==> src/rtl/sample_frame_collector.sv <==
// sample_frame_collector
//
// Packs a serial stream of WIDTH-bit samples into frames of SAMPLES samples
// and hands each frame to the FFT input-reorder stage as a parallel array.
// Two frame banks alternate roles. One bank fills from the stream while the
// other holds a finished frame for the consumer. This lets the stream run at
// one sample per clock as long as each frame is taken within SAMPLES cycles.
//
// Ports
//   clk          rising-edge clock
//   reset        synchronous active-high reset; clears banks, flags and counter
//   flush        drops the partially filled frame; same-cycle sample is ignored
//   in_sample    serial input sample
//   in_valid     in_sample is valid
//   in_ready     collector can accept a sample this cycle
//   frame_out    frame array presented to the consumer; [0] is the oldest sample
//   frame_valid  frame_out holds a complete frame
//   frame_ready  consumer takes frame_out this cycle
//   frame_count  number of frames handed off, wraps modulo 2^16
module sample_frame_collector #(
  parameter int SAMPLES = 8,
  parameter int WIDTH   = 3
) (
  input  logic             clk,
  input  logic             reset,
  input  logic             flush,
  input  logic [WIDTH-1:0] in_sample,
  input  logic             in_valid,
  output logic             in_ready,
  output logic [WIDTH-1:0] frame_out [SAMPLES],
  output logic             frame_valid,
  input  logic             frame_ready,
  output logic [15:0]      frame_count
);
  localparam int CNT_W = $clog2(SAMPLES);

  logic [WIDTH-1:0] bank_q [2][SAMPLES];
  logic [WIDTH-1:0] bank_d [2][SAMPLES];
  logic [1:0]       bank_full_q, bank_full_d;
  logic             wr_bank_q, wr_bank_d;
  logic             rd_bank_q, rd_bank_d;
  logic [CNT_W-1:0] wr_idx_q, wr_idx_d;
  logic [15:0]      frame_count_q, frame_count_d;
  logic             accept;
  logic             handoff;

  // The write bank is only blocked when it still holds an unconsumed frame,
  // which happens exactly when both banks are full.
  assign in_ready    = !reset && !flush && !bank_full_q[wr_bank_q];
  assign frame_valid = bank_full_q[rd_bank_q];
  assign frame_count = frame_count_q;
  assign accept      = in_valid && in_ready;
  assign handoff     = frame_valid && frame_ready;

  always_comb begin
    for (int i = 0; i < SAMPLES; i++) begin
      frame_out[i] = bank_q[rd_bank_q][i];
    end
  end

  // A completing write and a handoff can share an edge. They never touch the
  // same bank: a write needs its bank empty, and a handoff needs its bank full.
  always_comb begin
    bank_d        = bank_q;
    bank_full_d   = bank_full_q;
    wr_bank_d     = wr_bank_q;
    rd_bank_d     = rd_bank_q;
    wr_idx_d      = wr_idx_q;
    frame_count_d = frame_count_q;

    if (flush) begin
      wr_idx_d = '0;
    end else if (accept) begin
      bank_d[wr_bank_q][wr_idx_q] = in_sample;
      if (wr_idx_q == CNT_W'(SAMPLES - 1)) begin
        bank_full_d[wr_bank_q] = 1'b1;
        wr_bank_d              = ~wr_bank_q;
        wr_idx_d               = '0;
      end else begin
        wr_idx_d = wr_idx_q + 1'b1;
      end
    end

    if (handoff) begin
      bank_full_d[rd_bank_q] = 1'b0;
      rd_bank_d              = ~rd_bank_q;
      frame_count_d          = frame_count_q + 16'd1;
    end
  end

  always_ff @(posedge clk) begin
    if (reset) begin
      for (int b = 0; b < 2; b++) begin
        for (int i = 0; i < SAMPLES; i++) begin
          bank_q[b][i] <= '0;
        end
      end
      bank_full_q   <= '0;
      wr_bank_q     <= 1'b0;
      rd_bank_q     <= 1'b0;
      wr_idx_q      <= '0;
      frame_count_q <= '0;
    end else begin
      bank_q        <= bank_d;
      bank_full_q   <= bank_full_d;
      wr_bank_q     <= wr_bank_d;
      rd_bank_q     <= rd_bank_d;
      wr_idx_q      <= wr_idx_d;
      frame_count_q <= frame_count_d;
    end
  end
endmodule
==> config.mk <==
export PLATFORM = asap7
export DESIGN_NAME = sample_frame_collector
export DESIGN_NICKNAME = d
export VERILOG_FILES = /design/src/rtl/sample_frame_collector.sv
export SDC_FILE = /design/constraint.sdc
export NUM_CORES = 1
export LEC_CHECK = 0
export BUFFER_PORTS_ARGS = -buffer_cell BUFx2_ASAP7_75t_R
export CAP_MARGIN = 20
export CORE_AREA = 3 3 15 17.6
export CORNER = BC
export CTS_BUF_LIST = BUFx4_ASAP7_75t_R BUFx8_ASAP7_75t_R
export CTS_CLUSTER_SIZE = 20
export DETAILED_ROUTE_END_ITERATION = 8
export DIE_AREA = 0 0 18 20.6
export HOLD_SLACK_MARGIN = 15.0
export MAX_ROUTING_LAYER = M5
export PLACE_DENSITY = 0.56
export SKIP_LAST_GASP = 1
export SLEW_MARGIN = 20
export SYNTH_ARGS = -nofsm -noshare
export SYNTH_HDL_FRONTEND = slang
export SYNTH_SLANG_ARGS = --single-unit
==> constraint.sdc <==
# times in ps, capacitances in fF
create_clock -name clk -period 203 [get_ports clk]
set_input_delay 40.6 -clock clk [delete_from_list [all_inputs] [get_ports clk]]
set_output_delay 40.6 -clock clk [all_outputs]
set_load 1 [all_outputs]
== Word level (Yosys, flattened, before mapping) ==
Cells that the tools add are included.
Storage, ports and cells
  output and inout bits: 42
  input port bits: 8
  bits in registers: 71
Operators by class
  mux-type cells: 21
  magnitude comparators: 9
  $add $sub $neg: 2
  reductions and logical operators: 14
  equal/unequal tests: 1
  bitwise operators: 9
Operators with widths (number)
  $mux 24: 4
  $bwmux 48: 1
  $demux 24 s1: 1
  $add 16x1->16 const B: 1
  $demux 3 s3: 1
  $logic_and 1x1->1: 8
  $mux 2: 4
  $mux 1: 6
  $mux 3: 2
  $ge 2x2->1 const B: 2
  $ge 4x4->1 const B: 1
  $lt 1x2->1 const B: 2
  $lt 4x1->1 const B: 1
  $not 1->2: 2
  $not 3->4: 1
  $add 3x1->3 const B: 1
  $eq 3x3->1 const B: 1
  $logic_not 1->1: 3
  $not 1->1: 3
  $reduce_and 3->1: 1
  $and 2x2->2: 1
  $demux 1 s1: 2
  $ge 1x1->1 const B: 2
  $lt 2x1->1 const B: 1
  4 further kinds: 4

== Longest topological paths before layout ==
Gate-level depths: netlist (run 1).
  depth in word-level cells: 10
  depth in mapped cells: 7
  depth with buffers taken out: 5

== Worst setup path before layout (run 1) ==
No wires, ideal clock.
  path kind: reg2reg
  from: register frame_count_q[3] (netlist: frame_count[3])
  to: register frame_count_q[12] (netlist: frame_count[12])
  data arrival time: 170.4 ps
  path buffers: 0
  path slack: 17.6 ps
  cell stages (with the launch flop): 6
  clock period less this slack: 185.4 ps
  cell sequence: DFFHQNx1 OR3x1 OR4x1 OR5x1 XNOR2x1 AND2x4
Between the ends
  word-level cells in the longest chain between the ends: 1
Ends and longest elaborated chain
  from (decl): RTL line 43  | logic [15:0] frame_count_q, frame_count_d;
  from (signal assigned): RTL line 109  | frame_count_q <= frame_count_d;
  $add 16x1->16: RTL line 87  | frame_count_d = frame_count_q + 16'd1;
No other way between the ends.
A chain may end at the register's enable or synchronous reset.

==> results of run 1 <==
## per-stage QoR
stage                      util  hold WS (ps)
final                     0.349          20.2
after global routing      0.349          18.5
after CTS                 0.347          19.2
after detailed placement  0.335          41.2
after global placement    0.335          40.8
after floorplan               -          39.8
## per-layer routing
metal | wire, microns | GRT usage | up-vias
M5 | 37 | 0.0126 | 0
M2 | 439 | 0.0771 | 1891
M4 | 117 | 0.0205 | 39
M6 | 0 | - | 0
M3 | 542 | 0.0724 | 147
M1 | - | - | 1430
M7 | 0 | - | -
## what timing repair did
item                                    4_1_cts  5_1_grt
pin swaps                                     1        3
endpoints found under the setup margin       26       26
endpoints found under the hold margin         1        0
gates cloned                                  1        0
setup buffers                                 3        3
gates resized for setup                       8        2
hold buffers                                  1        0
## power breakdown
group          total [mW]  internal (mW)  switching, mW
clock network       0.339          0.126          0.212
logic              0.0376         0.0127         0.0249
registers           0.527          0.526        0.00107
total               0.904          0.665          0.238
## cells by family after synthesis
group | count (synthesis) | share of synthesized area
and+or+nand+nor | 168 | 0.305
xor gates and xnor gates | 10 | 0.0330
DFF | 71 | 0.407
AOI/OAI and AO/OA | 82 | 0.186
buffers and inverters | 57 | 0.0688
## Yosys cell counts, drive strengths merged
| master | instances |
|---|---|
| AND2 | 32 |
| AND3 | 13 |
| AND4 | 6 |
| AO21 | 6 |
| AO211 | 1 |
| AO221 | 1 |
| AOI21 | 23 |
| AOI211 | 1 |
| BUF | 27 |
| DFFHQN | 71 |
| INV | 30 |
| NAND2 | 62 |
| NOR2 | 7 |
| NOR3 | 5 |
| OA21 | 9 |
| OA211 | 38 |
| OAI21 | 3 |
| OR2 | 6 |
| OR3 | 23 |
| OR4 | 11 |
| OR5 | 3 |
| XNOR2 | 10 |
## worst min-delay path, delay by kind of cell
family	cells	cell delay, ps
compound gates	1	12
buf+inv	2	25
## registers in the layout (all words and copies together), names as in the netlist
signal       cells
bank_full_q      2
bank_q          48
frame_count     16
rd_bank_q        1
wr_bank_q        1
wr_idx_q         3
## cell type report
| cell class | instances | area, sq um | area share |
|---|---|---|---|
| multi-input combinational | 260 | 26.6 | 0.447 |
| timing repair buffer | 76 | 6.28 | 0.105 |
| inverter | 30 | 1.34 | 0.0225 |
| clock inverter | 7 | 0.583 | 0.00979 |
| tap | 106 | 3.09 | 0.0519 |
| sequential | 71 | 20.7 | 0.348 |
| clock buffer | 9 | 0.919 | 0.0154 |
## worst min-delay path by stage
| stage | slack (ps) | start | to |
|---|---|---|---|
| finish | 20 | frame_ready | rd_bank_q$_SDFFE_PP0P_ |
| floorplan | 40 | bank_q[45]$_SDFFE_PP0P_ | bank_q[45]$_SDFFE_PP0P_ |
| global route | 18 | frame_ready | rd_bank_q$_SDFFE_PP0P_ |
| CTS | 19 | frame_ready | rd_bank_q$_SDFFE_PP0P_ |
| detailed placement | 41 | bank_q[47]$_SDFFE_PP0P_ | bank_q[47]$_SDFFE_PP0P_ |
| global placement | 41 | bank_q[47]$_SDFFE_PP0P_ | bank_q[47]$_SDFFE_PP0P_ |
==> implementation parameters, run 1 <==
Parameter                              Value

CTS
  Count of clock tree sinks ... 71
  CTS tree ... built
  Clock buffer depth ... 2
  Number of buffers added by the clock tree synthesis step ... 9
  CTS Root Buffer Type ... BUFx4
  H-tree depth ... 3
  Clock latency reported for the late side of the worst-skew pair ... 47 ps
  Clock slew at reported path FFs ... between 15 and 20 ps

Power and ir drop
  Largest vdd supply drop ... 3.99 mV
  Power Density ... 15200 nW/um^2
  Total power ... 0.904 mW
  Cell leakage power ... 39.8 nW

Run status
  Violated checks ... setup timing
  Outcome ... complete, but fails checks

Drt
  Drt first-iter violations ... roughly 70
  Wire per inst ... ~2.0 microns
  Final routed wirelength across all metal layers ... 1140 microns
  Number of iterations in the first detailed-routing pass ... 2
  Antenna Violating Nets Remaining ... 0
  Via total after detailed routing ... between 3000 and 4000
  Number of DRC violations after detailed routing ... 0
  Average via count per standard cell ... 6.27

Critical path
  Crit path arrival time ... 174 ps
  Cell-by-cell trace of the critical path ... INVx2, BUFx12f, AOI21x1, BUFx2
  Peak per-stage delay on the critical path ... approximately 55 ps
  Cell with the largest stage delay on the worst path ... DFFHQNx2
  Termination of the worst setup path ... frame_out[22]
  R2R setup slack ... ~1.3 ps
  Logic depth of the worst register-to-register path ... 7
  Launch point of the critical path ... rd_bank_q$_SDFFE_PP0P_
  Worst R2R End ... frame_count[11]$_SDFFE_PP0P_
  Worst path buffer plus inverter count ... 3
  Reg2reg start ... rd_bank_q$_SDFFE_PP0P_
  Crit end category ... primary output
  Data required time of the critical path ... 162 ps
  Type of the worst setup path ... reg2out
  Total stage count of the critical path ... 4
  Worst Path Max Fanout ... 21
  Kind of cell adding the most delay to the critical path ... flip-flops
  Launching element type of the critical path ... flop

Placed design
  Port Buffers ... 49
  GPL Wtd Cong ... 0.547
  HPWL after DPL ... 831 microns
  Standard cell area after detailed placement ... 57.2 sq um
  Setup Slack @ Placement ... ~8 ps
  Placed Cells incl. Taps ... 535

Final layout
  Most frequent standard cell in the layout excluding fill and tap cells ... DFFHQNx1
  Fraction of final layout cells sized beyond drive strength 1 ... 0.419
  Fill cells ... 834
  Area grow syn2layout ... 17.2%
  Final #Nets ... 456
  Final instance area ... 59.6 sq um
  Number of non-filler instances in the completed layout ... 559
  Most frequent cells in the layout ... 68 x DFFHQNx1, 62 x NAND2x1, 49 x BUFx2, 38 x OA211x2, 31 x AND2x2
  ANT cells ... 0

Worst hold path
  Number of cells traversed by the worst hold path ... 3
  Class of the tightest hold or removal check ... in2reg

Timing
  Worst-case clock skew ... between 2 and 3 ps
  Headroom to the max-slew limit ... 0.807
  Least-Margin Pin Slew ... about 62 ps
  Final Critical Period ... 214 ps
  RSZ-0062 raised after global routing ... true
  Final worst-path cycle share ... 1.06
  Total count of max-transition violations in the final report ... 0
  F_max ... 4.67 GHz
  Least setup slack across all paths after layout ... -11.3 ps
  Setup Viol. Count Final ... 25
  Final TNS setup ... -186 ps
  Final number of hold-violating endpoints ... 0

Floorplan
  Initial core utilization ... 0.298
  Chip height ... 20.6 microns
  Die area ... 371 sq um
  Overall die width ... between 15 and 20 microns
  Standard cell core area ... 171 sq um
  Top-Level Pins ... 50
  Number of rows created at floorplan ... 53

Synthesis
  Synth Net Count ... 396
  Syn_area_per_cell ... 0.131 sq um
  Count of different cell masters after synthesis ... 28
  Sequential cell area fraction in the yosys report ... 0.407
  Share of the synthesized area in the top cell type ... 0.407
  YS warnings ... 1
  Cell accounting for the most synthesized area ... DFFHQNx1
  Total standard cell area after synthesis ... 50.8 sq um
  Number of flip-flops and latches in the synthesized netlist ... a little over 70
  Top post-synthesis cells by area ... DFFHQNx1 41%, NAND2x1 11%, OA211x2 8.7%
  Post-Syn Instances ... 388

Global route
  GRT Overall Usage ... 0.0487
  Maximum number of pins on one net before global-route repair ... 37
  Via count of the first global-routing pass ... 3322
  Overflow after GRT ... 0
  First-pass GRT wire length ... 1760 microns

Job
  Maxcap violations ... 0
(Power assumes the default switching activity.)
==> inputs of run 2 (changes only) <==
- SKIP_LAST_GASP: 1 -> default
==> implementation parameters, run 2 (same netlist as run 1, synthesis figures left out) <==
Parameter                              Value

Placed design
  Placed Cells incl. Taps ... 535 (unchanged)
  Port Buffers ... 49 (unchanged)
  GPL Wtd Cong ... 0.547 (unchanged)
  HPWL after DPL ... 831 microns (unchanged)
  Setup Slack @ Placement ... 8.25 ps (unchanged)
  Standard cell area after detailed placement ... 57.2 sq um (unchanged)

Drt
  Average via count per standard cell ... 6.20 (-1.1%)
  Drt first-iter violations ... 49 (-29%)
  Final routed wirelength across all metal layers ... 1140 microns (+0.18%)
  M2 WL ... 443 microns (+0.91%)
  Wire per inst ... 2.04 microns (+0.36%)
  Detailed-routed wire length on M3 ... 544 microns (+0.37%)
  Number of DRC violations after detailed routing ... 0 (unchanged)
  Via total after detailed routing ... 3462 (-1.3%)
  Number of iterations in the first detailed-routing pass ... 2 (unchanged)
  Antenna Violating Nets Remaining ... 0 (unchanged)
  Sum of M4 wire segment lengths after detailed routing ... 113 microns (-3.4%)

CTS
  Clock buffer depth ... 2 (unchanged)
  H-tree depth ... 3 (unchanged)
  Number of buffers added by the clock tree synthesis step ... 9 (unchanged)
  Count of clock tree sinks ... 71 (unchanged)
  Clock slew at reported path FFs ... 19 ps (about the same)
  CTS tree ... built
  CTS Root Buffer Type ... BUFx4
  Clock latency reported for the late side of the worst-skew pair ... 47 ps (about the same)

Timing
  Final Critical Period ... 214 ps (-0.297 ps)
  Final worst-path cycle share ... 1.05 (-0.00146)
  Worst-case clock skew ... 2.53 ps (-0.00949 ps)
  Final number of hold-violating endpoints ... 0 (unchanged)
  Headroom to the max-slew limit ... 0.781 (-0.0260)
  Least setup slack across all paths after layout ... -11.0 ps (+0.297 ps)
  Setup Viol. Count Final ... 25 (unchanged)
  Least-Margin Pin Slew ... 69.9 ps (+8.33 ps)
  Worst hold slack across all endpoints ... 20.2 ps (+0.00430 ps)
  Total count of max-transition violations in the final report ... 0 (unchanged)
  F_max ... 4.67 GHz (+0.14%)
  RSZ-0062 raised after global routing ... true

Final layout
  Final instance area ... 59.8 sq um (+0.32%)
  Area grow syn2layout ... 17.6%
  Flip-flop count of the largest register after layout ... 48 (unchanged)
  Number of non-filler instances in the completed layout ... 558 (-0.18%)
  Final #Nets ... 455 (-0.22%)
  Most frequent standard cell in the layout excluding fill and tap cells ... DFFHQNx1
  Most frequent cells in the layout ... 68 x DFFHQNx1, 62 x NAND2x1, 43 x BUFx2, 38 x OA211x2, 30 x AND2x2
  Largest Register ... bank_q
  ANT cells ... 0 (unchanged)
  Fraction of final layout cells sized beyond drive strength 1 ... 0.420 (+0.000928)

Power and ir drop
  Cell leakage power ... 40.1 nW (+0.59%)
  Total power ... 0.903 mW (about the same)
  Largest vdd supply drop ... 3.97 mV (-0.43%)
  Power Density ... 15100 nW/um^2 (-0.36%)

Floorplan
  Overall die width ... 18 microns (unchanged)
  Top-Level Pins ... 50 (unchanged)
  Die area ... 371 sq um (unchanged)
  Chip height ... 20.6 microns (unchanged)
  Number of rows created at floorplan ... 53 (unchanged)
  Standard cell core area ... 171 sq um (unchanged)
  Initial core utilization ... 0.298 (unchanged)

Run status
  Violated checks ... setup timing
  Outcome ... complete, but fails checks

Critical path
  Kind of cell adding the most delay to the critical path ... flip-flops
  Worst path buffer plus inverter count ... 3 (unchanged)
  Peak per-stage delay on the critical path ... 55 ps (about the same)
  Data required time of the critical path ... 162 ps (about the same)
  Cell-by-cell trace of the critical path ... INVx2, BUFx12f, AOI21x1, BUFx2
  Launching element type of the critical path ... flop
  Crit end category ... primary output
  Worst Path Max Fanout ... 21 (unchanged)
  Cell with the largest stage delay on the worst path ... DFFHQNx2
  Type of the worst setup path ... reg2out
  Crit path arrival time ... 173 ps (about the same)

Global route
  First-pass GRT wire length ... 1760 microns (about the same)
  Overflow after GRT ... 0 (unchanged)
  Via count of the first global-routing pass ... 3319 (-0.090%)
  GRT Overall Usage ... 0.0487 (unchanged)
  Maximum number of pins on one net before global-route repair ... 37 (unchanged)

Job
  Maxcap violations ... 0 (unchanged)

Worst hold path
  Class of the tightest hold or removal check ... in2reg
==> run 2: worst reg2reg max path, delay by kind of cell (launching register included) <==
family	cells	stage delay, ps
xor gates and xnor gates	1	25
AOI/OAI and AO/OA	1	35
DFF	1	55
and+or+nand+nor	2	36
buffers and inverters	3	41
==> run 2: worst paths after layout <==
kind | slack [ps] | end | from | cells after the start
setup / recovery | -11 | frame_out[5] | rd_bank_q$_SDFFE_PP0P_ | 4
hold / removal | 20 | rd_bank_q$_SDFFE_PP0P_ | frame_ready | 3
setup reg to reg | 7 | frame_count[11]$_SDFFE_PP0P_ | rd_bank_q$_SDFFE_PP0P_ | 7
hold reg to reg | 42 | bank_q[45]$_SDFFE_PP0P_ | bank_q[45]$_SDFFE_PP0P_ | 2
==> run 2: power by group <==
group	total [mW]	internal, mW	switching [mW]
Clock	0.338	0.126	0.212
Combinational	0.0377	0.0129	0.0248
Sequential	0.527	0.526	0.00107
Total	0.903	0.666	0.238
==> run 2: metal layers <==
| layer | up-vias | GRT usage | part of all wire |
|---|---|---|---|
| M7 | - | - | 0 |
| M6 | 0 | - | 0 |
| M5 | 0 | 0.0126 | 0.032 |
| M4 | 39 | 0.0205 | 0.099 |
| M3 | 138 | 0.0724 | 0.48 |
| M2 | 1858 | 0.0771 | 0.39 |
| M1 | 1427 | - | - |
==> run 2: layout make-up <==
| cell class | instances | area [sq um] |
|---|---|---|
| Multi-Input combinational cell | 260 | 26.8 |
| Tap cell | 106 | 3.09 |
| Fill cell | 828 | 111 |
| Clock inverter | 7 | 0.583 |
| Timing Repair Buffer | 75 | 6.28 |
| Clock buffer | 9 | 0.919 |
| Inverter | 30 | 1.34 |
| Sequential cell | 71 | 20.7 |
==> run 2: what timing repair did <==
action / 4_1_cts / 5_1_grt
hold endpoints to repair: 1 / 0
endpoints found under the setup margin: 26 / 26
hold buffers: 1 / 0
pin swaps: 4 / 2
setup buffers: 3 / 2
cloned: 1 / 0
gates resized for setup: 13 / 5
==> run 2: stage by stage <==
stage,TNS (ps),util
after detailed placement,0,0.335
after global routing,-357,0.350
final,-181,0.350
after global placement,0,0.335
after floorplan,0,-
after CTS,-206,0.348
==> inputs of run 3 (changes only) <==
==> constraint.sdc (replaced) <==
# times in ps, capacitances in fF
create_clock -name clk -period 203 [get_ports clk]
set_input_delay 30.45 -clock clk [delete_from_list [all_inputs] [get_ports clk]]
set_output_delay 30.45 -clock clk [all_outputs]
set_load 1 [all_outputs]
==> implementation parameters, run 3 (same netlist as run 1, synthesis figures left out) <==
Parameter                              Value

Run status
  Outcome ... finished clean

Drt
  Average via count per standard cell ... 6.26 (+0.87%)
  Number of iterations in the first detailed-routing pass ... 3 (+1)
  Drt first-iter violations ... 89 (+82%)
  Via total after detailed routing ... 3511 (+1.4%)
  Antenna Violating Nets Remaining ... 0 (unchanged)
  Final routed wirelength across all metal layers ... 1150 microns (+1.2%)
  Wire per inst ... 2.05 microns (+0.69%)
  Number of DRC violations after detailed routing ... 0 (unchanged)

CTS
  Count of clock tree sinks ... 71 (unchanged)
  Clock latency reported for the late side of the worst-skew pair ... 47 ps (about the same)
  CTS Root Buffer Type ... BUFx4
  Clock slew at reported path FFs ... 18 ps (about the same)
  CTS tree ... built
  Clock buffer depth ... 2 (unchanged)
  Number of buffers added by the clock tree synthesis step ... 9 (unchanged)
  H-tree depth ... 3 (unchanged)

Timing
  Final Critical Period ... 202 ps (-11.6 ps)
  F_max ... 4.94 GHz (+5.7%)
  Setup Viol. Count Final ... 0 (-100%)
  Total count of max-transition violations in the final report ... 0 (unchanged)
  Headroom to the max-slew limit ... 0.805 (+0.0238)
  Final number of hold-violating endpoints ... 0 (unchanged)
  Final TNS setup ... 0 ps (+181 ps)
  Least-Margin Pin Slew ... 62.3 ps (-7.61 ps)
  RSZ-0062 raised after global routing ... true
  Worst-case clock skew ... 2.81 ps (+0.288 ps)
  Final worst-path cycle share ... 0.997 (-0.0572)
  Least setup slack across all paths after layout ... 0.591 ps (+11.6 ps)

Critical path
  Worst R2R End ... frame_count[11]$_SDFFE_PP0P_
  Crit path arrival time ... 172 ps (about the same)
  Logic depth of the worst register-to-register path ... 6 (-1)
  Type of the worst setup path ... reg2out
  Cell with the largest stage delay on the worst path ... DFFHQNx2
  Crit end category ... primary output
  Peak per-stage delay on the critical path ... 55 ps (about the same)
  Reg2reg start ... rd_bank_q$_SDFFE_PP0P_
  R2R setup slack ... 5 ps (-2 ps)
  Cell-by-cell trace of the critical path ... INVx2, BUFx12f, AOI21x1, BUFx2
  Data required time of the critical path ... 173 ps (+10 ps)
  Launching element type of the critical path ... flop
  Worst Path Max Fanout ... 11 (-48%)

Placed design
  Setup Slack @ Placement ... 14.9 ps (+6.65 ps)
  Standard cell area after detailed placement ... 56.7 sq um (-0.77%)
  GPL Wtd Cong ... 0.565 (+3.3%)
  Placed Cells incl. Taps ... 532 (-0.56%)
  HPWL after DPL ... 813 microns (-2.1%)
  Port Buffers ... 49 (unchanged)

Floorplan
  Standard cell core area ... 171 sq um (unchanged)
  Top-Level Pins ... 50 (unchanged)
  Overall die width ... 18 microns (unchanged)
  Chip height ... 20.6 microns (unchanged)
  Die area ... 371 sq um (unchanged)
  Number of rows created at floorplan ... 53 (unchanged)
  Initial core utilization ... 0.298 (unchanged)

Worst hold path
  Hold Startpoint ... in_sample[2]
  Number of cells traversed by the worst hold path ... 3 (unchanged)
  Class of the tightest hold or removal check ... in2reg
  Worst-case hold path end point ... bank_q[23]$_SDFFE_PP0P_

Global route
  Via count of the first global-routing pass ... 3362 (+1.3%)
  First-pass GRT wire length ... 1780 microns (+1.2%)
  GRT Overall Usage ... 0.0493 (+0.000566)
  Overflow after GRT ... 0 (unchanged)
  Maximum number of pins on one net before global-route repair ... 30 (-19%)

Final layout
  Largest Register ... bank_q
  Most frequent cells in the layout ... 68 x DFFHQNx1, 62 x NAND2x1, 53 x BUFx2, 38 x OA211x2, 30 x AND2x2
  Fill cells ... 839 (+1.3%)
  Layout Utilization ... 0.350 (+0.000427)
  Area grow syn2layout ... 17.8%
  Final instance area ... 59.9 sq um (+0.12%)
  Fraction of final layout cells sized beyond drive strength 1 ... 0.422 (+0.00162)
  Flip-flop count of the largest register after layout ... 48 (unchanged)
  Most frequent standard cell in the layout excluding fill and tap cells ... DFFHQNx1
  Number of non-filler instances in the completed layout ... 561 (+0.54%)
  Final #Nets ... 458 (+0.66%)
  ANT cells ... 0 (unchanged)

Power and ir drop
  Power Density ... 15400 nW/um^2 (+1.8%)
  Cell leakage power ... 40.1 nW (+0.12%)
  Largest vdd supply drop ... 3.77 mV (-5.1%)

Job
  Maxcap violations ... 0 (unchanged)
run 3: cell count changes in the layout (fill, tap and decap cells not counted), sizes merged:
cell,change
INV,-2
BUF,+5
run 3: area by class of cell:
cell class | instances | area (sq um) | area share
clock inverters | 5 | 0.394 | 0.00658
flip-flops and latches | 71 | 20.7 | 0.347
well taps | 106 | 3.09 | 0.0516
multi-input cells | 260 | 26.7 | 0.446
clock buffers | 11 | 1.20 | 0.0200
repair buffers | 78 | 6.40 | 0.107
inverters | 30 | 1.34 | 0.0224
run 3: routing by layer:
metal	vias to the layer above	routed length, microns	global-route usage	share of wire
M7	-	0	-	0
M6	0	0	-	0
M5	0	33	0.0127	0.029
M4	37	97	0.0185	0.084
M3	128	554	0.0722	0.48
M2	1911	467	0.0813	0.41
M1	1435	-	-	-
run 3: per-stage QoR:
stage,power (mW),hold slack (ps)
floorplan,0.574,31.4
global placement,0.584,40.8
detailed placement,0.584,40.9
CTS,0.926,15.6
global route,0.947,16.5
finish,0.921,17.3
run 3: power by group:
group	leakage (nW)	internal [mW]	switching (mW)
sequential	11.9	0.527	0.00131
clock	1.19	0.153	0.202
combinational	27.1	0.0129	0.0248
total	40.1	0.693	0.228
run 3: worst max-delay path: cells and delay by family, from the launching register on:
family                 cells  cell delay (ps)
buffers and inverters      3               52
AO/OA/AOI/OAI              1               11
flip-flops                 1               55
run 3: worst max-delay path by stage:
stage	start	slack (ps)	to
floorplan	frame_count[3]$_SDFFE_PP0P_	18	frame_count[12]$_SDFFE_PP0P_
global placement	in_valid	16	bank_q[4]$_SDFFE_PP0P_
detailed placement	bank_full_q[0]$_SDFF_PP0_	15	bank_q[28]$_SDFFE_PP0P_
CTS	rd_bank_q$_SDFFE_PP0P_	-0.5	frame_out[5]
global route	rd_bank_q$_SDFFE_PP0P_	-9	frame_out[8]
finish	rd_bank_q$_SDFFE_PP0P_	0.6	frame_out[8]
run 3: timing repair:
| action | 4_1_cts | 5_1_grt |
|---|---|---|
| setup endpoints to repair | 26 | 25 |
| setup buffers | 4 | 3 |
| resized for setup | 14 | 4 |
| endpoints found under the hold margin | 5 | 1 |
| pin swaps | 1 | 1 |
| gates cloned | 0 | 1 |
| hold buffers | 4 | 1 |
